Note: the PDK is modified. The flow below ran on IHP SG13G2 with a modified .lib file, in which the cells' delays, pin capacitances and power were randomly rescaled. The results are therefore not those of the original IHP SG13G2. The other PDK files (.lef, .gds, wire RC) are unchanged.

===== src/rtl/rv32_mem_bus.sv =====
`default_nettype none
// ============================================================================
// Module      : rv32_mem_bus
// Description : RV32 memory stage driving a valid/ready data bus with wait
//               states. Builds little-endian byte masks, lane-shifts store
//               data, extracts and extends load data, stalls the pipeline
//               while an access is in flight and optionally aborts hung
//               accesses after BUS_TIMEOUT cycles.
//               Optional feature macro: RV32_MEM_MISALIGN_TRAP_EN
//               (trap misaligned half/word accesses instead of issuing them).
// Revision    : 1.0 - initial release
// ============================================================================
module rv32_mem_bus #(
    parameter int ADDR_WIDTH   = 32,
    parameter int BUS_TIMEOUT  = 0,
    parameter int TIMEOUT_BITS = 8
) (
    input  logic                  clk,
    input  logic                  reset_n,
    input  logic                  stall_in,
    input  logic                  flush_in,
    input  logic                  read_en_in,
    input  logic                  write_en_in,
    input  logic [1:0]            width_in,
    input  logic                  zero_extend_in,
    input  logic [4:0]            rd_in,
    input  logic                  rd_writeback_in,
    input  logic [ADDR_WIDTH-1:0] result_in,
    input  logic [31:0]           rs2_value_in,
    output logic                  stall_out,
    output logic                  bus_valid_out,
    input  logic                  bus_ready_in,
    output logic                  bus_write_out,
    output logic [ADDR_WIDTH-1:0] bus_addr_out,
    output logic [3:0]            bus_write_mask_out,
    output logic [31:0]           bus_write_value_out,
    input  logic [31:0]           bus_read_value_in,
    output logic [4:0]            rd_out,
    output logic                  rd_writeback_out,
    output logic [31:0]           rd_value_out,
    output logic                  fault_out,
    output logic                  misaligned_out
);

    localparam logic [1:0] c_WIDTH_BYTE = 2'b00;
    localparam logic [1:0] c_WIDTH_HALF = 2'b01;
    localparam logic       c_TO_EN      = (BUS_TIMEOUT > 0);
    localparam logic [TIMEOUT_BITS-1:0] c_TO_LAST =
        (BUS_TIMEOUT > 0) ? TIMEOUT_BITS'(BUS_TIMEOUT - 1) : '0;

    typedef enum logic [1:0] {
        S_IDLE = 2'd0,
        S_BUSY = 2'd1,
        S_DONE = 2'd2
    } state_t;

    state_t r_state, w_next;

    logic [31:0]             w_result32;
    logic                    w_mem_op, w_misaligned, w_req;
    logic [3:0]              w_mask;
    logic [31:0]             w_wdata;
    logic                    w_stall, w_complete, w_timeout, w_update, w_fault_now;
    logic [31:0]             w_raw, w_load;
    logic [7:0]              w_byte;
    logic [15:0]             w_half;
    logic [TIMEOUT_BITS-1:0] r_wait_cnt;
    logic                    r_kill, r_fault_pend;
    logic [31:0]             r_hold;
    logic [4:0]              r_rd;
    logic                    r_wb, r_is_load, r_zext;
    logic [1:0]              r_width, r_off;
    logic [31:0]             r_result;

    // Non-memory results are 32-bit values regardless of the address width
    generate
        if (ADDR_WIDTH >= 32) begin : g_res_trunc
            assign w_result32 = result_in[31:0];
        end else begin : g_res_ext
            assign w_result32 = {{(32 - ADDR_WIDTH){1'b0}}, result_in};
        end
    endgenerate

    assign w_mem_op = read_en_in | write_en_in;
`ifdef RV32_MEM_MISALIGN_TRAP_EN
    assign w_misaligned = w_mem_op & ~flush_in &
        (((width_in == c_WIDTH_HALF) & result_in[0]) |
         ((width_in != c_WIDTH_HALF) & (width_in != c_WIDTH_BYTE) & (result_in[1:0] != 2'b00)));
`else
    assign w_misaligned = 1'b0;
`endif
    assign w_req = w_mem_op & ~flush_in & ~w_misaligned;

    // Store byte enables and lane-replicated store data
    always_comb begin
        w_mask  = 4'hF;
        w_wdata = rs2_value_in;
        case (width_in)
            c_WIDTH_BYTE: begin
                w_mask  = 4'b0001 << result_in[1:0];
                w_wdata = {4{rs2_value_in[7:0]}};
            end
            c_WIDTH_HALF: begin
                w_mask  = result_in[1] ? 4'b1100 : 4'b0011;
                w_wdata = {2{rs2_value_in[15:0]}};
            end
            default: ;
        endcase
    end

    // Load data comes straight off the bus on completion, or from the holding reg in DONE
    assign w_raw = (r_state == S_DONE) ? r_hold : bus_read_value_in;

    // Lane selection and sign/zero extension of load data
    always_comb begin
        w_byte = w_raw[{r_off, 3'b000} +: 8];
        w_half = r_off[1] ? w_raw[31:16] : w_raw[15:0];
        w_load = w_raw;
        case (r_width)
            c_WIDTH_BYTE: w_load = {{24{w_byte[7] & ~r_zext}}, w_byte};
            c_WIDTH_HALF: w_load = {{16{w_half[15] & ~r_zext}}, w_half};
            default:      w_load = w_raw;
        endcase
    end

    assign w_timeout = c_TO_EN & (r_state == S_BUSY) & ~bus_ready_in & (r_wait_cnt == c_TO_LAST);

    // Next-state and stall decode
    always_comb begin
        w_next     = r_state;
        w_stall    = 1'b0;
        w_complete = 1'b0;
        case (r_state)
            S_IDLE: begin
                if (w_req) begin
                    w_next  = S_BUSY;
                    w_stall = 1'b1;
                end
            end
            S_BUSY: begin
                if (bus_ready_in | w_timeout) begin
                    w_complete = 1'b1;
                    w_next     = stall_in ? S_DONE : S_IDLE;
                end else begin
                    w_stall = 1'b1;
                end
            end
            S_DONE: begin
                if (!stall_in) w_next = S_IDLE;
            end
            default: w_next = S_IDLE;
        endcase
    end

    assign stall_out   = w_stall;
    assign w_update    = ~stall_in & ~w_stall;
    assign w_fault_now = (r_state == S_BUSY) ? w_timeout : r_fault_pend;

    // State register
    always_ff @(posedge clk) begin
        if (!reset_n) r_state <= S_IDLE;
        else          r_state <= w_next;
    end

    // Bus request, access bookkeeping and stage output registers
    always_ff @(posedge clk) begin
        if (!reset_n) begin
            bus_valid_out       <= 1'b0;
            bus_write_out       <= 1'b0;
            bus_addr_out        <= '0;
            bus_write_mask_out  <= 4'h0;
            bus_write_value_out <= 32'h0;
            r_wait_cnt          <= '0;
            r_kill              <= 1'b0;
            r_fault_pend        <= 1'b0;
            r_hold              <= 32'h0;
            r_rd                <= 5'd0;
            r_wb                <= 1'b0;
            r_is_load           <= 1'b0;
            r_zext              <= 1'b0;
            r_width             <= 2'b00;
            r_off               <= 2'b00;
            r_result            <= 32'h0;
            rd_out              <= 5'd0;
            rd_writeback_out    <= 1'b0;
            rd_value_out        <= 32'h0;
            fault_out           <= 1'b0;
            misaligned_out      <= 1'b0;
        end else begin
            if (r_state == S_IDLE && w_req) begin
                bus_valid_out       <= 1'b1;
                bus_write_out       <= write_en_in;
                bus_addr_out        <= {result_in[ADDR_WIDTH-1:2], 2'b00};
                bus_write_mask_out  <= write_en_in ? w_mask : 4'h0;
                bus_write_value_out <= w_wdata;
                r_wait_cnt          <= '0;
                r_kill              <= 1'b0;
                r_fault_pend        <= 1'b0;
                r_rd                <= rd_in;
                r_wb                <= rd_writeback_in;
                r_is_load           <= read_en_in;
                r_zext              <= zero_extend_in;
                r_width             <= width_in;
                r_off               <= result_in[1:0];
                r_result            <= w_result32;
            end
            if (r_state == S_BUSY) begin
                if (w_complete) begin
                    bus_valid_out      <= 1'b0;
                    bus_write_out      <= 1'b0;
                    bus_write_mask_out <= 4'h0;
                    r_hold             <= bus_read_value_in;
                    r_fault_pend       <= w_timeout;
                end else begin
                    r_wait_cnt <= r_wait_cnt + 1'b1;
                end
            end
            if (r_state != S_IDLE && flush_in) r_kill <= 1'b1;
            if (w_update) begin
                if (r_state == S_IDLE) begin
                    rd_out           <= rd_in;
                    rd_writeback_out <= rd_writeback_in & ~flush_in & ~w_misaligned;
                    rd_value_out     <= w_result32;
                    fault_out        <= 1'b0;
                    misaligned_out   <= w_misaligned;
                end else begin
                    rd_out           <= r_rd;
                    rd_writeback_out <= r_wb & ~r_kill & ~flush_in & ~w_fault_now;
                    rd_value_out     <= r_is_load ? w_load : r_result;
                    fault_out        <= w_fault_now;
                    misaligned_out   <= 1'b0;
                end
            end
        end
    end

endmodule
`default_nettype wire


===== config.mk =====
export PLATFORM = ihp-sg13g2
export DESIGN_NAME = rv32_mem_bus
export DESIGN_NICKNAME = d
export VERILOG_FILES = /design/src/rtl/rv32_mem_bus.sv
export SDC_FILE = /design/constraint.sdc
export NUM_CORES = 1
export LEC_CHECK = 0
export BUFFER_PORTS_ARGS = -buffer_cell sg13g2_buf_4
export CAP_MARGIN = 5
export CORE_MARGIN = 35
export CORE_UTILIZATION = 56
export CTS_BUF_LIST = sg13g2_buf_4 sg13g2_buf_8
export DETAILED_ROUTE_END_ITERATION = 8
export GPL_ROUTABILITY_DRIVEN = 0
export LIB_FILES = /design/modified/sg13g2_stdcell_typ_1p20V_25C.lib
export PLACE_DENSITY_LB_ADDON = 0.2
export SYNTH_ARGS = -nofsm -noshare
export SYNTH_HDL_FRONTEND = slang
export SYNTH_SLANG_ARGS = --single-unit

===== constraint.sdc =====
create_clock -name clk -period 2.2 [get_ports clk]
set_input_delay 0.22 -clock clk [delete_from_list [all_inputs] [get_ports clk]]
set_output_delay 0.22 -clock clk [all_outputs]
set_load 0.02 [all_outputs]

===== ihp-sg13g2_excerpts/config.mk =====
# Excerpt of ihp-sg13g2/config.mk
# A value set with ?= is a default, which the design's own settings replace.
export DONT_USE_CELLS += \
sg13g2_lgcp_1 \
sg13g2_sighold \
sg13g2_slgcp_1 \
sg13g2_dfrbp_2
export IO_PLACER_V ?= Metal2
export IO_PLACER_H ?= Metal3
export MIN_ROUTING_LAYER    ?= Metal2
export MAX_ROUTING_LAYER    ?= Metal5

===== ihp-sg13g2_excerpts/tech.lef =====
# Excerpt of ihp-sg13g2/lef/sg13g2_tech.lef
LAYER Metal1
  TYPE ROUTING ;
  DIRECTION HORIZONTAL ;
  PITCH 0.42 ;
  WIDTH 0.16 ;
END Metal1
LAYER Metal2
  TYPE ROUTING ;
  DIRECTION VERTICAL ;
  PITCH 0.48 ;
  WIDTH 0.20 ;
END Metal2
LAYER Metal3
  TYPE ROUTING ;
  DIRECTION HORIZONTAL ;
  PITCH 0.42 ;
  WIDTH 0.20 ;
END Metal3
LAYER Metal4
  TYPE ROUTING ;
  DIRECTION VERTICAL ;
  PITCH 0.48 ;
  WIDTH 0.20 ;
END Metal4
LAYER Metal5
  TYPE ROUTING ;
  DIRECTION HORIZONTAL ;
  PITCH 0.42 ;
  WIDTH 0.20 ;
END Metal5
# Excerpt of ihp-sg13g2/lef/sg13g2_stdcell.lef
SITE CoreSite
  CLASS CORE ;
  SIZE 0.48 BY 3.78 ;
END CoreSite

===== ihp-sg13g2_excerpts/setRC.tcl =====
# Excerpt of ihp-sg13g2/setRC.tcl
# kohm/um and pF/um, for estimates until the routed wires are extracted.
set_layer_rc -layer Metal2 -resistance 2.53519E-03 -capacitance 1.69121E-04
set_layer_rc -layer Metal3 -resistance 1.54329E-03 -capacitance 1.82832E-04
set_layer_rc -layer Metal4 -resistance 6.31424E-04 -capacitance 1.66454E-04
set_layer_rc -layer Metal5 -resistance 6.84051E-04 -capacitance 8.57431E-05
set_wire_rc -signal -resistance 2.07259E-03 -capacitance 1.73072E-04
set_wire_rc -clock -resistance 2.48603E-03 -capacitance 1.44812E-04

===== ihp-sg13g2_excerpts/modified/cells.lib =====
/* modified .lib: these are not the original PDK's values */
/* An excerpt, not the whole library; the values are the modified ones that the flow read. It holds,
   for a selection of cell families, the type with the most total area after synthesis of the first
   run. Some cells of the worst setup path after synthesis of the first run are included. Some of
   that path's arcs have their delay table, with only the index points near the path's slews and
   loads. Where several tables fit an arc's edges, the slowest sets its delay; tables that set no
   delay on this path are left out. Further tables are examples, with their first few index points
   only. Everything else is left out. */
/* /design/modified/sg13g2_stdcell_typ_1p20V_25C.lib (modified) */
library (sg13g2_stdcell_typ_1p20V_25C) {
  delay_model : table_lookup;
  capacitive_load_unit (1,pf);
  leakage_power_unit : "1pW";
  time_unit : "1ns";
  voltage_unit : "1V";
  nom_voltage : 1.2;
  power_lut_template (POWER_7x7ds1) {
    variable_1 : input_transition_time;
    variable_2 : total_output_net_capacitance;
  }
  lu_table_template (TIMING_DELAY_7x7ds1) {
    variable_1 : input_net_transition;
    variable_2 : total_output_net_capacitance;
  }
  power_lut_template (passive_POWER_7x1ds1) {
    variable_1 : input_transition_time;
  }
  cell (sg13g2_a21oi_1) {
    area : 9.072;
    cell_leakage_power : 81.2787;
    pin (Y) {
      direction : "output";
      function : "!((A1*A2)+B1)";
      timing () {
        related_pin : "A2";
        timing_sense : negative_unate;
        timing_type : combinational;
        cell_fall (TIMING_DELAY_7x7ds1) {
          index_1 ("0.0966, 0.174");
          index_2 ("0.001, 0.0234");
          values ( \
            "0.0826787, 0.200165", \
            "0.10426, 0.237032" \
          );
        }
      }
    }
    pin (A1) {
      direction : "input";
      capacitance : 0.00340573;
    }
    pin (A2) {
      direction : "input";
      capacitance : 0.00344592;
    }
    pin (B1) {
      direction : "input";
      capacitance : 0.00325247;
    }
  }
  cell (sg13g2_a221oi_1) {
    area : 14.5152;
    pin (Y) {
      direction : "output";
      function : "!((A1*A2)+(B1*B2)+C1)";
      timing () {
        related_pin : "A2";
        timing_sense : negative_unate;
        timing_type : combinational;
        when : "(A1 * B1 * !B2 * !C1)";
        cell_rise (TIMING_DELAY_7x7ds1) {
          index_1 ("0.0186, 0.0966");
          index_2 ("0.001, 0.0234, 0.039");
          values ( \
            "0.135228, 0.362838, 0.51928", \
            "0.169732, 0.398775, 0.555454" \
          );
        }
      }
    }
    pin (A1) {
      direction : "input";
      capacitance : 0.0033522;
    }
    pin (A2) {
      direction : "input";
      capacitance : 0.00339279;
    }
    pin (B1) {
      direction : "input";
      capacitance : 0.00330472;
    }
    pin (B2) {
      direction : "input";
      capacitance : 0.00341327;
    }
    pin (C1) {
      direction : "input";
      capacitance : 0.00322717;
    }
  }
  cell (sg13g2_and2_1) {
    area : 9.072;
    cell_leakage_power : 163.756;
    pin (X) {
      direction : "output";
      function : "(A*B)";
      timing () {
        related_pin : "A";
        timing_sense : positive_unate;
        timing_type : combinational;
        cell_rise (TIMING_DELAY_7x7ds1) {
          index_1 ("0.0186, 0.0966, 0.174");
          index_2 ("0.001, 0.0234");
          values ( \
            "0.0729272, 0.14859", \
            "0.108336, 0.18507", \
            "0.131572, 0.209215" \
          );
        }
      }
      internal_power () {
        related_pin : "B";
        rise_power (POWER_7x7ds1) {
          index_1 ("0.0186, 0.0966");
          index_2 ("0.001, 0.0234");
          values ( \
            "0.010648, 0.0111964", \
            "0.0103121, 0.010803" \
          );
        }
      }
    }
    pin (A) {
      direction : "input";
      capacitance : 0.00315277;
    }
    pin (B) {
      direction : "input";
      capacitance : 0.00314479;
    }
  }
  cell (sg13g2_buf_1) {
    area : 7.2576;
    cell_leakage_power : 84.9441;
    pin (X) {
      direction : "output";
      function : "A";
    }
    pin (A) {
      direction : "input";
      capacitance : 0.00224076;
    }
  }
  cell (sg13g2_buf_2) {
    area : 9.072;
    pin (X) {
      direction : "output";
      function : "A";
      timing () {
        related_pin : "A";
        timing_sense : positive_unate;
        timing_type : combinational;
        cell_rise (TIMING_DELAY_7x7ds1) {
          index_1 ("0.0966, 0.174");
          index_2 ("0.001, 0.0468, 0.078, 0.1296");
          values ( \
            "0.103794, 0.182843, 0.231368, 0.311179", \
            "0.130684, 0.211376, 0.259976, 0.339885" \
          );
        }
      }
    }
    pin (A) {
      direction : "input";
      capacitance : 0.00259307;
    }
  }
  cell (sg13g2_dfrbpq_1) {
    area : 48.9888;
    cell_leakage_power : 474.78;
    pin (Q) {
      direction : "output";
      function : "IQ";
      timing () {
        related_pin : "CLK";
        timing_sense : non_unate;
        timing_type : rising_edge;
        cell_rise (TIMING_DELAY_7x7ds1) {
          index_1 ("0.0186, 0.0966");
          index_2 ("0.001, 0.0234");
          values ( \
            "0.225089, 0.319041", \
            "0.279192, 0.373971" \
          );
        }
      }
    }
    pin (CLK) {
      direction : "input";
      capacitance : 0.00288047;
      internal_power () {
        rise_power (passive_POWER_7x1ds1) {
          index_1 ("0.0186, 0.0966, 0.174");
          values ( \
            "0.0115991, 0.0111935, 0.0112212" \
          );
        }
      }
    }
    pin (D) {
      direction : "input";
      capacitance : 0.0014764;
    }
    pin (RESET_B) {
      direction : "input";
      capacitance : 0.00529013;
    }
    ff (IQ,IQN) {
      clear : "RESET_B'";
      clocked_on : "CLK";
      next_state : "D";
    }
  }
  cell (sg13g2_inv_1) {
    area : 5.4432;
    cell_leakage_power : 48.5125;
    pin (Y) {
      direction : "output";
      function : "!(A)";
      timing () {
        related_pin : "A";
        timing_sense : negative_unate;
        timing_type : combinational;
        cell_rise (TIMING_DELAY_7x7ds1) {
          index_1 ("0.0186, 0.0966, 0.174");
          index_2 ("0.001, 0.0234");
          values ( \
            "0.0234438, 0.0967825", \
            "0.0454101, 0.145212", \
            "0.0563836, 0.183574" \
          );
        }
      }
    }
    pin (A) {
      direction : "input";
      capacitance : 0.0041578;
    }
  }
  cell (sg13g2_mux2_1) {
    area : 18.144;
    cell_leakage_power : 211.852;
    pin (X) {
      direction : "output";
      function : "(!S*A0)+(S*A1)";
      timing () {
        related_pin : "S";
        timing_sense : negative_unate;
        timing_type : combinational;
        when : "(A0 * !A1)";
        cell_fall (TIMING_DELAY_7x7ds1) {
          index_1 ("0.0966, 0.174");
          index_2 ("0.001, 0.0234");
          values ( \
            "0.182312, 0.252277", \
            "0.204862, 0.274702" \
          );
        }
      }
      internal_power () {
        related_pin : "S";
        rise_power (POWER_7x7ds1) {
          index_1 ("0.0186, 0.0966, 0.174");
          index_2 ("0.001, 0.0234");
          values ( \
            "0.0105291, 0.0109705", \
            "0.0104231, 0.0108422", \
            "0.0103869, 0.0107239" \
          );
        }
      }
    }
    pin (A0) {
      direction : "input";
      capacitance : 0.00380935;
    }
    pin (A1) {
      direction : "input";
      capacitance : 0.00395192;
    }
    pin (S) {
      direction : "input";
      capacitance : 0.00691892;
    }
  }
  cell (sg13g2_nand2_1) {
    area : 7.2576;
    cell_leakage_power : 75.5584;
    pin (Y) {
      direction : "output";
      function : "!(A*B)";
      timing () {
        related_pin : "A";
        timing_sense : negative_unate;
        timing_type : combinational;
        cell_rise (TIMING_DELAY_7x7ds1) {
          index_1 ("0.0186, 0.0966, 0.174");
          index_2 ("0.001, 0.0234, 0.039");
          values ( \
            "0.0349857, 0.133765, 0.200348", \
            "0.0673066, 0.19945, 0.268408", \
            "0.0834361, 0.251494, 0.328688" \
          );
        }
      }
    }
    pin (A) {
      direction : "input";
      capacitance : 0.00386715;
    }
    pin (B) {
      direction : "input";
      capacitance : 0.00399068;
    }
  }
  cell (sg13g2_nor2_1) {
    area : 7.2576;
    cell_leakage_power : 63.8511;
    pin (Y) {
      direction : "output";
      function : "!(A+B)";
    }
    pin (A) {
      direction : "input";
      capacitance : 0.00304068;
    }
    pin (B) {
      direction : "input";
      capacitance : 0.00291906;
    }
  }
  cell (sg13g2_nor2b_1) {
    area : 9.072;
    pin (Y) {
      direction : "output";
      function : "!(A+!B_N)";
      timing () {
        related_pin : "B_N";
        timing_sense : positive_unate;
        timing_type : combinational;
        cell_rise (TIMING_DELAY_7x7ds1) {
          index_1 ("0.0186, 0.0966");
          index_2 ("0.001, 0.0234");
          values ( \
            "0.0740473, 0.209295", \
            "0.108592, 0.244095" \
          );
        }
      }
    }
    pin (A) {
      direction : "input";
      capacitance : 0.00292348;
    }
    pin (B_N) {
      direction : "input";
      capacitance : 0.00226593;
    }
  }
  cell (sg13g2_o21ai_1) {
    area : 9.072;
    cell_leakage_power : 86.1152;
    pin (Y) {
      direction : "output";
      function : "!((A1+A2)*B1)";
      timing () {
        related_pin : "A1";
        timing_sense : negative_unate;
        timing_type : combinational;
        cell_rise (TIMING_DELAY_7x7ds1) {
          index_1 ("0.0186, 0.0966");
          index_2 ("0.001, 0.0234");
          values ( \
            "0.108952, 0.364512", \
            "0.155418, 0.417332" \
          );
        }
      }
    }
    pin (A1) {
      direction : "input";
      capacitance : 0.00441673;
    }
    pin (A2) {
      direction : "input";
      capacitance : 0.00437619;
    }
    pin (B1) {
      direction : "input";
      capacitance : 0.00420462;
    }
  }
  cell (sg13g2_or3_1) {
    area : 12.7008;
    cell_leakage_power : 137.773;
    pin (X) {
      direction : "output";
      function : "(A+B+C)";
      timing () {
        related_pin : "A";
        timing_sense : positive_unate;
        timing_type : combinational;
        cell_rise (TIMING_DELAY_7x7ds1) {
          index_1 ("0.0186, 0.0966, 0.174");
          index_2 ("0.001, 0.0234");
          values ( \
            "0.0942523, 0.193008", \
            "0.153945, 0.253276", \
            "0.194529, 0.295454" \
          );
        }
      }
    }
    pin (A) {
      direction : "input";
      capacitance : 0.00303525;
    }
    pin (B) {
      direction : "input";
      capacitance : 0.00295733;
    }
    pin (C) {
      direction : "input";
      capacitance : 0.0028116;
    }
  }
  cell (sg13g2_tiehi) {
    area : 7.2576;
    cell_leakage_power : 87.0991;
    pin (L_HI) {
      direction : "output";
      function : "1";
    }
  }
}

Results with the modified .lib:
**Word level (Yosys, flattened, before mapping)**

Cells that the tools add are included.

- Output and inout bits: 111
- Input port bits: 112
- Register bits after elaboration: 187
- Logic and storage cells: 90

- Reductions and logical operators: 9
- Equal/unequal tests: 7
- Mux-type cells: 37
- Bitwise logic cells: 15
- Shift operators: 2

Operator list:

| operator | number |
|---|---|
| 32-bit one-hot mux with 2 select lines | 2 |
| 32-bit two-way mux | 3 |
| 32-bit by 6-bit variable part select with 8-bit output | 1 |
| 4-bit two-way mux | 5 |
| 1-bit two-way mux | 18 |
| 16-bit two-way mux | 1 |
| 1-bit bitwise AND | 8 |
| 2-bit two-way mux | 4 |
| 4-bit one-hot mux with 2 select lines | 1 |
| 2-bit by 1-bit equality test with 1-bit output (second input constant) | 3 |
| 2-bit zero test | 3 |
| 2-bit != test (second input constant) | 3 |
| 1-bit NOT | 6 |
| 2-bit one-hot mux with 3 select lines | 1 |
| 5-bit two-way mux | 1 |
| 2-bit nonzero test | 2 |
| 1-bit by 2-bit << shifter with 4-bit output (first input constant) | 1 |
| 3-bit AND reduction | 1 |
| 2-bit equality test (second input constant) | 1 |
| 1-bit logical AND | 2 |
| 1-bit one-hot mux with 2 select lines | 1 |
| 2-bit AND reduction | 1 |
| 1-bit bitwise OR | 1 |

**Logic depth before layout (Yosys ltp)**

Gate-level depths: netlist of the first run.

- Word-level depth: 7
- Gate-level depth with buffers: 11
- Mapped depth without buffers: 6

**Least setup slack after synthesis of the first run**

OpenSTA, ideal clock, no wires.

- Kind: register -> register
- From: register r_state[1]
- To: register rd_value_out[10]
- Library setup time: 191 ps
- Arrival: 1550 ps
- Cell stages (with the launch flop): 10
- Data required time: 2009 ps
- Period minus slack after synthesis: 1741 ps
- Buffers on the path: 5
- Slack: 459 ps
- Path through: dfrbpq_1 > buf_8 > nor2b_1 > buf_4 > buf_8 > buf_4 > buf_2 > mux2_1 > a221oi_1 > a21oi_1

- Word-level cells in the longest chain between the ends: 7
- Elaborated cells on any way between the ends: 13
- Classes of those cells: eq/ne (2); shift (1); mux (6); bitwise (3); reduce/logical (1)

Ends and longest elaborated chain:

| item | line | RTL |
|---|---|---|
| start: declaration | 57 | `state_t r_state, w_next;` |
| start signal: assignment | 162 | `else r_state <= w_next;` |
| 2-bit equality test | 112 | `assign w_raw = (r_state == S_DONE) ? r_hold : bus_read_value_in;` |
| 32-bit two-way mux | 112 |  |
| 32-bit by 6-bit variable part select with 8-bit output | 116 | `w_byte = w_raw[{r_off, 3'b000} +: 8];` |
| 1-bit bitwise AND | 120 | `c_WIDTH_BYTE: w_load = {{24{w_byte[7] & ~r_zext}}, w_byte};` |
| 32-bit one-hot mux with 2 select lines | 119 | `case (r_width)` |
| 32-bit two-way mux | 229 | `rd_value_out <= r_is_load ? w_load : r_result;` |
| 32-bit two-way mux | 220 | `if (r_state == S_IDLE) begin` |
| end signal: assignment | 223 | `rd_value_out <= w_result32;` |
| end signal: assignment | 229 |  |
| end: declaration | 40 | `output logic [31:0] rd_value_out,` |

Parallel ways exist; a longest one is shown, timed or not.
A chain may end at the register's enable or synchronous reset.

**Worst setup path in the final report of the first run**

- From: register r_state[0]
- To: register rd_value_out[4]

- Word-level cells in the longest chain between the ends: 6
- Elaborated cells on any way between the ends: 12
- Classes of those cells: eq/ne (2); shift (1); mux (6); bitwise (2); reduce/logical (1)

Ends and longest elaborated chain:

| item | line |
|---|---|
| 2-bit equality test | 112 |
| 32-bit two-way mux | 112 |
| 32-bit by 6-bit variable part select with 8-bit output or 16-bit two-way mux (tied branches) | 116, 117 |
| 32-bit one-hot mux with 2 select lines | 119 |
| 32-bit two-way mux | 229 |
| 32-bit two-way mux | 220 |

Parallel ways exist; a longest one is shown, timed or not.

**Use of the excerpt's cells after synthesis of the first run**

Instances and area:

| library cell | number | total area (um^2) |
|---|---|---|
| dfrbpq_1 | 155 | 7593.3 |
| mux2_1 | 105 | 1905.1 |
| and2_1 | 146 | 1324.5 |
| a21oi_1 | 122 | 1106.8 |
| o21ai_1 | 97 | 880.0 |
| nand2_1 | 80 | 580.6 |
| buf_1 | 54 | 391.9 |
| nor2_1 | 45 | 326.6 |
| buf_2 | 21 | 190.5 |
| a221oi_1 | 13 | 188.7 |
| nor2b_1 | 19 | 172.4 |
| inv_1 | 24 | 130.6 |
| or3_1 | 3 | 38.1 |
| tiehi | 1 | 7.3 |
| types not in the excerpt (18) | 92 | 1236.1 |
| total | 977 | 16072.5 |

**Slew, load and delay along the worst setup path after synthesis of the first run**

OpenSTA, ideal clock, no wires.

- Kind: register -> register
- Launch clock arrival: 0.0000 ns

Arc by arc:

| library cell | pins | transitions | slew at the input (ns) | fanout | load capacitance (pF) | arc delay (ns) | arrival at the output (ns) |
|---|---|---|---|---|---|---|---|
| dfrbpq_1 | CLK to Q | rise to rise | 0.0000 | 1 | 0.0086 | 0.2441 | 0.2441 |
| buf_8 | A to X | rise to rise | 0.0668 | 6 | 0.0193 | 0.0960 | 0.3401 |
| nor2b_1 | B_N to Y | rise to rise | 0.0282 | 1 | 0.0038 | 0.0953 | 0.4354 |
| buf_4 | A to X | rise to rise | 0.0689 | 3 | 0.0226 | 0.1282 | 0.5636 |
| buf_8 | A to X | rise to rise | 0.0460 | 10 | 0.0861 | 0.1139 | 0.6776 |
| buf_4 | A to X | rise to rise | 0.0626 | 10 | 0.0784 | 0.1756 | 0.8531 |
| buf_2 | A to X | rise to rise | 0.1034 | 10 | 0.0698 | 0.2212 | 1.0743 |
| mux2_1 | S to X | rise to fall | 0.1675 | 1 | 0.0033 | 0.2102 | 1.2846 |
| a221oi_1 | A2 to Y | fall to rise | 0.0394 | 1 | 0.0035 | 0.1698 | 1.4544 |
| a21oi_1 | A2 to Y | rise to fall | 0.1328 | 1 | 0.0015 | 0.0955 | 1.5499 |

- Arrival: 1.5499 ns
- Data required time: 2.0091 ns
- Slack: 0.4592 ns

Results with the modified .lib:
==> impl_metrics.tcl, run 1 <==
set metrics [dict create \
    cp.depth 9 \
    setup.worst_path.start "r_state[0]" \
    die-height_um 239 \
    nets 1544 \
    clkTransAtPathRegs_ns 0.03 \
    netlist.area_leader.share_pct 47.2 \
    cp_common_cell "buf_2" \
    drv_fanout 1 \
    clk_latency_ns 0.35 \
    n_fill_cell 1195 \
    ys_seq_elements 155 \
    start_util_pct 57.2 \
    cp_cell_sequence "nor2b_1 > buf_2 > buf_2 > buf_2 > mux4_1 > a22oi_1 > a21oi_1 > nor3_1 > nor2_1" \
    cts_tree "built" \
    area_growth_pct 34.9 \
    cp_max_fo 7 \
    drcViolationCount 0 \
    via_per_inst 5.76 \
    synth_common_cells "dfrbpq_1, and2_1, a21oi_1" \
    path_class "reg -> reg" \
    slowest_stage "mux4_1" \
    fin_tns_setup_ns 0 \
    relSlewSlack_pct 84.0 \
    worstMarginPinSlew_ns 0.401 \
    grt_max_degree 17 \
    start_kind "register" \
    cpPeakStageDelay_ns 0.32 \
    syn-cell-area_mm2 0.0161 \
    grt_usage_pct 9.76 \
    yosysTopAreaCell "dfrbpq_1" \
    arrival_ns 2.22 \
    synthTopCellsByArea "dfrbpq_1, mux2_1, and2_1" \
    clockBufferDepth 3 \
    antenna_left 0 \
    fin_crit_sh_pct 93.5 \
    dp.final_hpwl_um 35700 \
    ys_seq_area_share_pct 47.2 \
    diodes 0 \
    post-route-min-period_ns 2.06 \
    critPathCaptureType "register" \
    slew_viol_final 0 \
    cap_violations 0 \
    fp-row-count 44 \
    drt_wl_total_um 43100 \
    rsz0062_at_grt "false" \
    syn_area_per_cell_um2 16.5 \
    core_mm2 0.0281 \
    endpoint "rd_value_out[4]" \
    path_delay_family "buffers and inverters" \
    cts_sinks 155 \
    num_tap_cells 0 \
    grt_first_pass_wirelength_um 63300 \
    drt_iter0_drc 502 \
    syn-instance-count 977 \
    grt_remaining_overflow 0 \
    grt_pass1_vias 8399 \
    leakage_nw 659 \
    violations "fanout limit" \
    synth.most_common_cell "dfrbpq_1" \
    firstDrtPassIters 5 \
    hp-class "in -> reg" \
    wl_per_cell_um 30.0 \
    vias 8269 \
    p_per_area_mw_per_mm2 358 \
    antenna_found_initial 0 \
    fin_skew_ns 0.00599 \
    fmax_mhz 486 \
    cp_num_buf_inv 3 \
    pin_count 223 \
    cp_data_required_time_ns 2.37 \
    port_buffers 219 \
    drive_above_1_share_pct 21.0 \
    root_buffer "buf_8" \
    hold_viol 0 \
    worst_r2r_path_depth 9 \
    r2r_start "r_state[0]" \
    ir_worst_vdd_mv 5.70 \
    htreeDepth 5 \
    cts_buffers 49 \
    ctsHoldBuffers 0 \
    yosysUniqueCellTypes 32 \
    status "finished, violations left" \
    ys.flop_type "dfrbpq_1" \
    r2r_end "rd_value_out[4]" \
    die_w_um 239 \
    final-setup-viol-count 0 \
    die_area_mm2 0.0573 \
    report.power.total_w 0.00775 \
    yosys_warnings 1 \
    timing.reg2reg.setup_slack_ns 0.14 \
]
==> worst reg2reg max path, stage delays in order (launching register included) <==
cell	delay [ns]
dfrbpq_1	0.31
nor2b_1	0.14
buf_2	0.16
buf_2	0.18
buf_2	0.24
mux4_1	0.32
a22oi_1	0.20
a21oi_1	0.09
nor3_1	0.16
nor2_1	0.08
==> cell usage in the layout, fill, tap and decap left out <==
cell type | netlist | final
dfrbpq_1 | 155 | 155
nor2_1 | 45 | 45
or3_1 | 3 | 3
mux4_1 | 5 | 5
nor4_1 | 1 | 1
buf_8 | 3 | 49
and3_1 | 1 | 1
nand2_1 | 80 | 79
nand3_1 | 4 | 4
nand2_2 | 1 | 2
o21ai_1 | 97 | 97
mux2_1 | 105 | 105
buf_1 | 54 | 100
nand2b_2 | 0 | 1
nand2b_1 | 14 | 13
inv_1 | 24 | 24
or2_1 | 1 | 1
a22oi_1 | 34 | 34
nor4_2 | 1 | 1
nor3_2 | 5 | 5
nor3_1 | 8 | 8
nor2b_1 | 19 | 19
tiehi | 1 | 155
a221oi_1 | 13 | 13
a21o_1 | 1 | 1
and2_1 | 146 | 146
a21oi_1 | 122 | 122
mux2_2 | 1 | 1
buf_2 | 21 | 14
tielo | 1 | 3
buf_4 | 8 | 226
nor2_2 | 2 | 2
==> repair_timing <==
| action | 4_1_cts | 5_1_grt |
|---|---|---|
| setup buffers | 0 | 5 |
| endpoints found under the setup margin | 0 | 21 |
| hold endpoints to repair | 0 | 0 |
| gates resized for setup | 0 | 4 |
==> through the flow <==
stage               worst slack (ns)  std cells  instance area [um2]  hold slack (ns)  util, %
floorplan                      0.459       1133                17200            0.373        -
global placement               0.206       1376                20400            0.398     72.6
detailed placement             0.104       1376                20400            0.408     72.6
CTS                           0.0440       1430                21600            0.109     77.0
global route                  0.0213       1435                21700            0.121     77.2
finish                         0.143       1435                21700            0.135     77.2
==> where the power goes <==
part           total (W)  internal, W  switching (W)
registers        0.00431      0.00423      0.0000820
logic            0.00108     0.000487       0.000594
clock network    0.00237      0.00149       0.000880
total            0.00775      0.00620        0.00156
==> registers in the layout (all words and copies together), names as in the netlist, 2 cells and up <==
register,flops
r_hold,32
bus_write_value_out,32
r_rd,5
rd_value_out,32
bus_write_mask_out,4
r_width,2
rd_out,5
r_result,31
r_state,2
==> layer usage <==
layer	GRT usage, %	wire, um	share of wire, %	vias to the layer above
Metal1	-	-	-	4253
Metal2	23.8	21600	50	3717
Metal3	15.8	19400	45	290
Metal4	0.231	1980	4.6	9
Metal5	0	32	0.074	-
==> final cells by class <==
class                           instances  area, um2  area share [%]
Clock buffer                           54       1230            5.66
Inverter                               24        131           0.602
Multi-Input combinational cell        709       7530            34.7
Sequential cell                       155       7590            35.0
Tie cell                              158       1150            5.29
Timing Repair Buffer                  335       4060            18.7
==> worst min path at each step <==
stage	end	startpoint	depth (start not counted)	slack [ns]
2_1_floorplan	rd_writeback_out	flush_in	3	0.37
3_3_place_gp	r_kill	r_kill	2	0.40
3_5_place_dp	r_fault_pend	r_fault_pend	2	0.41
4_1_cts	r_state[1]	stall_in	3	0.11
5_1_grt	r_state[1]	stall_in	3	0.12
6_report	bus_write_mask_out[2]	write_en_in	3	0.13
==> kinds of logic after synthesis <==
family	after synthesis	share of synthesized area, %
AOI/OAI and AO/OA	267	15.9
DFF	155	47.2
buffers and inverters	111	5.88
and+or+nand+nor	331	17.7
muxes	111	13.2
other	2	0.0903
No activity file was read; power rests on OpenSTA's default activity.
==> run 2, diff against run 1 <==
--- a/config.mk
+++ b/config.mk
@@ -14,6 +14,7 @@
 export GPL_ROUTABILITY_DRIVEN = 0
 export LIB_FILES = /design/modified/sg13g2_stdcell_typ_1p20V_25C.lib
 export PLACE_DENSITY_LB_ADDON = 0.2
+export REMOVE_ABC_BUFFERS = 1
 export SYNTH_ARGS = -nofsm -noshare
 export SYNTH_HDL_FRONTEND = slang
 export SYNTH_SLANG_ARGS = --single-unit
Results with the modified .lib:
==> run 2 against run 1 <==
  * The run still ends with fanout limit unresolved
  * Utilization barely moved
  * Hold slack got worse by 0.018 ns
  * Maximum frequency rose by 0.49%
  * Die area unchanged
  * Global-route usage about the same
  * Clock skew rose by 0.0011 ns
==> impl_metrics.tcl, run 2 (same netlist as run 1, synthesis figures left out) <==
set metrics [dict create \
    die_w_um 239 \
    grt_usage_pct 9.74 \
    start_kind "register" \
    layoutNonFillerInstCount 1430 \
    relSlewSlack_pct 82.4 \
    drive_above_1_share_pct 21.3 \
    worst_r2r_path_depth 8 \
    area_growth_pct 35.0 \
    dp.final_hpwl_um 35000 \
    grt_max_degree 17 \
    worst_hold_path.num_cells 3 \
    num_tap_cells 0 \
    diodes 0 \
    slew_viol_final 0 \
    place_inst 1376 \
    start_util_pct 57.2 \
    port_buffers 219 \
    multi_input_area_mm2 0.00753 \
    nets 1539 \
    antenna_left 0 \
    fin_crit_sh_pct 93.0 \
    fmax_mhz 489 \
    drt_wl_total_um 43000 \
    via_per_inst 5.78 \
    hold_end "bus_write_mask_out[0]" \
    worstMarginPinSlew_ns 0.441 \
    cap_violations 0 \
    report.power.total_w 0.00777 \
    arrival_ns 2.18 \
    final_common_cell "buf_4" \
    antenna_found_initial 0 \
    cp_max_fo 8 \
    grt_pass1_vias 8504 \
    htreeDepth 5 \
    status "finished, violations left" \
    r2r_start "r_state[1]" \
    firstDrtPassIters 5 \
    grt_first_pass_wirelength_um 63300 \
    post-route-min-period_ns 2.05 \
    wl_metal3_um 19700 \
    cts_sinks 155 \
    wl_per_cell_um 30.0 \
    ir_worst_vdd_mv 5.76 \
    root_buffer "buf_8" \
    rsz0062_at_grt "false" \
    register_area_mm2 0.00759 \
    die_area_mm2 0.0573 \
    clkTransAtPathRegs_ns 0.03 \
    cts_buffers 49 \
    route.layer.metal2.wl_um 21400 \
    clockBufferDepth 3 \
    cts_tree "built" \
    leakage_nw 645 \
    critPathCaptureType "register" \
    clk_latency_ns 0.34 \
    n_fill_cell 1245 \
    hold_viol 0 \
    core_mm2 0.0281 \
    cp_data_required_time_ns 2.34 \
    final-setup-viol-count 0 \
    violations "fanout limit" \
    fin_tns_setup_ns 0 \
    vias 8263 \
    drcViolationCount 0 \
    timing.reg2reg.setup_slack_ns 0.15 \
    p_per_area_mw_per_mm2 358 \
    metal4_length_um 1820 \
    fin_skew_ns 0.00711 \
    layout_common_cells "buf_4, dfrbpq_1, tiehi" \
    hp-class "in -> reg" \
    hp-start "write_en_in" \
    pin_count 223 \
    r2r_end "rd_value_out[30]" \
    fp-row-count 44 \
    die-height_um 239 \
    grt_remaining_overflow 0 \
    largestRegisters "bus_write_value_out: 32 flops, r_hold: 32 flops, rd_value_out: 32 flops" \
    path_class "reg -> reg" \
    drv_fanout 1 \
    drt_iter0_drc 513 \
]
[run 2: changes by cell type in the layout (fill, tap and decap cells not counted)]
cell / previous run / this run
buf_1: 100 / 91
buf_2: 14 / 15
buf_8: 49 / 52
nand2b_1: 13 / 14
nand2b_2: 1 / 0
or3_1: 3 / 2
or3_2: 0 / 1
[run 2: layer usage]
metal / global-route usage [%] / vias to the layer above / share of wire, %
Metal5: 0 / - / 0.077
Metal4: 0.171 / 7 / 4.2
Metal3: 16.1 / 291 / 46
Metal2: 23.4 / 3730 / 50
Metal1: - / 4235 / -
[run 2: critical path: stages (launching register included)]
cell and delay, ns:
dfrbpq_1 0.32, nor2b_1 0.21, buf_4 0.22, mux2_1 0.25, a221oi_1 0.22, o21ai_1 0.13, buf_1 0.21, a21oi_1 0.15
o21ai_1 0.14
[run 2: cell type report]
| type | count | area share, % |
|---|---|---|
| tie cells | 158 | 5.28 |
| multi-input cells | 709 | 34.7 |
| flip-flops and latches | 155 | 35.0 |
| repair buffers | 330 | 18.8 |
| clock buffers | 54 | 5.66 |
| inverters | 24 | 0.602 |
[run 2: worst max-delay path by stage]
stage | from | end | slack, ns | cells past startpoint
after floorplan | r_state[0] | rd_value_out[24] | -3.81 | 6
after global placement | r_state[1] | rd_value_out[24] | 0.20 | 7
after detailed placement | r_state[1] | rd_value_out[30] | 0.05 | 7
after CTS | r_state[1] | rd_value_out[30] | 0.04 | 7
after global routing | r_state[1] | rd_value_out[30] | 0.008 | 7
final | r_state[1] | rd_value_out[30] | 0.15 | 8
[run 2: metrics by stage]
stage               instance area [um2]  utilization [%]  setup WS, ns  hold WS [ns]
CTS                               21700             77.2        0.0373        0.0962
global route                      21700             77.2       0.00783        0.0889
floorplan                         16400                -         -3.81         0.328
finish                            21700             77.2         0.153         0.117
global placement                  20500             72.8         0.196         0.399
detailed placement                20500             72.8        0.0537         0.419
[run 2: repair_timing]
| item | in CTS | in global routing |
|---|---|---|
| hold buffers | 0 | 0 |
| endpoints found under the setup margin | 0 | 11 |
| gates resized for setup | 0 | 4 |
| setup buffers | 0 | 0 |
| endpoints found under the hold margin | 0 | 0 |
[run 2: report_power, final]
group          total [W]  internal, W  switching, W
Combinational    0.00108     0.000490      0.000594
Clock            0.00238      0.00149      0.000896
Sequential       0.00431      0.00422     0.0000806
==> run 3, diff against run 2 <==
--- a/config.mk
+++ b/config.mk
@@ -8,7 +8,7 @@
 export BUFFER_PORTS_ARGS = -buffer_cell sg13g2_buf_4
 export CAP_MARGIN = 5
 export CORE_MARGIN = 35
-export CORE_UTILIZATION = 56
+export CORE_UTILIZATION = 43
 export CTS_BUF_LIST = sg13g2_buf_4 sg13g2_buf_8
 export DETAILED_ROUTE_END_ITERATION = 8
 export GPL_ROUTABILITY_DRIVEN = 0
Results with the modified .lib:
==> run 3 against run 2 <==
  * Global-route usage shrank 1.5 points
  * Utilization decreased by 18 points
  * Combinational power hardly changed
  * Wire length up 2.2%
  * Sequential share of layout area is 0.058 points lower
  * Register-to-register slack worse by 0.02 ns
  * Hold slack improved by 0.0062 ns
  * Clock skew shrank 0.0017 ns
  * Clock power barely moved
  * Sequential power about the same
  * Critical path type unchanged
  * Largest cell class unchanged
  * The flow still finishes with violations (fanout limit)
  * Worst setup slack got worse by 0.019 ns
  * Critical path depth stayed put
==> impl_metrics.tcl, run 3 (same netlist as run 1, synthesis figures left out) <==
set metrics [dict create \
    final-setup-viol-count 0 \
    grt_max_degree 17 \
    relSlewSlack_pct 84.6 \
    critPathCaptureType "register" \
    fin_crit_sh_pct 93.9 \
    firstDrtPassIters 5 \
    nets 1547 \
    n_fill_cell 2000 \
    drive_above_1_share_pct 21.1 \
    drt_wl_total_um 43900 \
    die_w_um 263 \
    fmax_mhz 484 \
    report.power.total_w 0.00779 \
    vias 8138 \
    cts_tree "built" \
    drt_iter0_drc 415 \
    drcViolationCount 0 \
    grt_usage_pct 8.26 \
    rsz0062_at_grt "false" \
    core_mm2 0.0365 \
    cts_sinks 155 \
    violations "fanout limit" \
    clk_latency_ns 0.35 \
    diodes 0 \
    comb_power_share_pct 13.9 \
    power_frac_seq_pct 55.2 \
    p_sw_w 0.00159 \
    grt_first_pass_wirelength_um 64300 \
    path_class "reg -> reg" \
    root_buffer "buf_8" \
    num_tap_cells 0 \
    die_area_mm2 0.0693 \
    clock_power_share_pct 30.9 \
    fp-row-count 50 \
    wl_per_cell_um 30.5 \
    dp.final_hpwl_um 36000 \
    grt_pass1_vias 8607 \
    layout_common_cells "buf_4, dfrbpq_1, tiehi" \
    hold_viol 0 \
    post-route-min-period_ns 2.07 \
    p_per_area_mw_per_mm2 359 \
    cap_violations 0 \
    antenna_left 0 \
    cp_data_required_time_ns 2.35 \
    worstMarginPinSlew_ns 0.385 \
    slew_viol_final 0 \
    hp-class "in -> reg" \
    start_kind "register" \
    cts_buffers 49 \
    die-height_um 263 \
    holdWs_ns 0.123 \
    clkTransAtPathRegs_ns 0.03 \
    antenna_found_initial 0 \
    grt_remaining_overflow 0 \
    port_buffers 219 \
    largestRegisters "bus_write_value_out: 32 flops, r_hold: 32 flops, rd_value_out: 32 flops" \
    via_per_inst 5.66 \
    intPower_w 0.00620 \
    fin_skew_ns 0.00544 \
    drv_fanout 1 \
    start_util_pct 44.1 \
    area_growth_pct 35.2 \
    swShare_pct 20.4 \
    cp_max_fo 7 \
    leakage_nw 1390 \
    arrival_ns 2.21 \
    htreeDepth 5 \
    ir_worst_vdd_mv 9.76 \
    status "finished, violations left" \
    clockBufferDepth 3 \
    final_common_cell "buf_4" \
    pin_count 223 \
]
[run 3: cell count changes in the layout (fill, tap and decap cells not counted)]
| cell | delta |
|---|---|
| buf_1 | +9 |
| buf_4 | -1 |
| buf_2 | +1 |
| buf_8 | -1 |
[run 3: critical path: stages (launching register included)]
cell and delay [ns]:
dfrbpq_1 0.31, nor2b_1 0.21, buf_2 0.21, mux2_1 0.26
a221oi_1 0.19, o21ai_1 0.24, buf_2 0.20, a21oi_1 0.12
o21ai_1 0.13
[run 3: worst paths after layout]
| path | startpoint | slack (ns) | depth (start not counted) | to |
|---|---|---|---|---|
| min | reset_n | 0.12 | 2 | r_state[0] |
| max | r_state[1] | 0.13 | 8 | rd_value_out[30] |
| max reg2reg | r_state[1] | 0.13 | 8 | rd_value_out[30] |
| min reg2reg | r_fault_pend | 0.43 | 2 | r_fault_pend |
[run 3: metal layers]
metal	vias to the layer above	wire length (um)	GRT usage, %
Metal3	180	21300	14.4
Metal5	-	18	0
Metal1	4246	-	-
Metal4	6	1120	0.0613
Metal2	3706	21400	19.0
[run 3: final cells by class]
cell class,count,area (um2),area share (%)
multi-input combinational,709,7530,34.6
timing repair buffer,338,4110,18.9
clock buffer,54,1230,5.65
sequential,155,7590,34.9
inverter,24,131,0.601
tie,158,1150,5.28
[run 3: metrics by stage]
stage | util [%] | setup WS (ns) | TNS [ns] | instance area, um2 | std cells
2_1_floorplan | - | -3.81 | -375.55 | 16400 | 1046
3_3_place_gp | 56.1 | 0.187 | 0 | 20500 | 1381
3_5_place_dp | 56.1 | 0.0571 | 0 | 20500 | 1381
4_1_cts | 59.5 | 0.0426 | 0 | 21700 | 1435
5_1_grt | 59.6 | 0.0195 | 0 | 21700 | 1438
6_report | 59.6 | 0.134 | 0 | 21700 | 1438
[run 3: what timing repair did]
item | CTS | global route
setup endpoints to repair | 0 | 12
setup buffers | 0 | 3
hold buffers | 0 | 0
gates resized for setup | 0 | 3
hold endpoints to repair | 0 | 0
[run 3: power by group through the flow]
stage	clock network (W)	logic, W	registers [W]
global placement	0	0.00107	0.00434
detailed placement	0	0.00108	0.00434
floorplan	0	0.000563	0.00440
global route	0.00258	0.00119	0.00431
CTS	0.00244	0.00109	0.00430
finish	0.00241	0.00108	0.00430
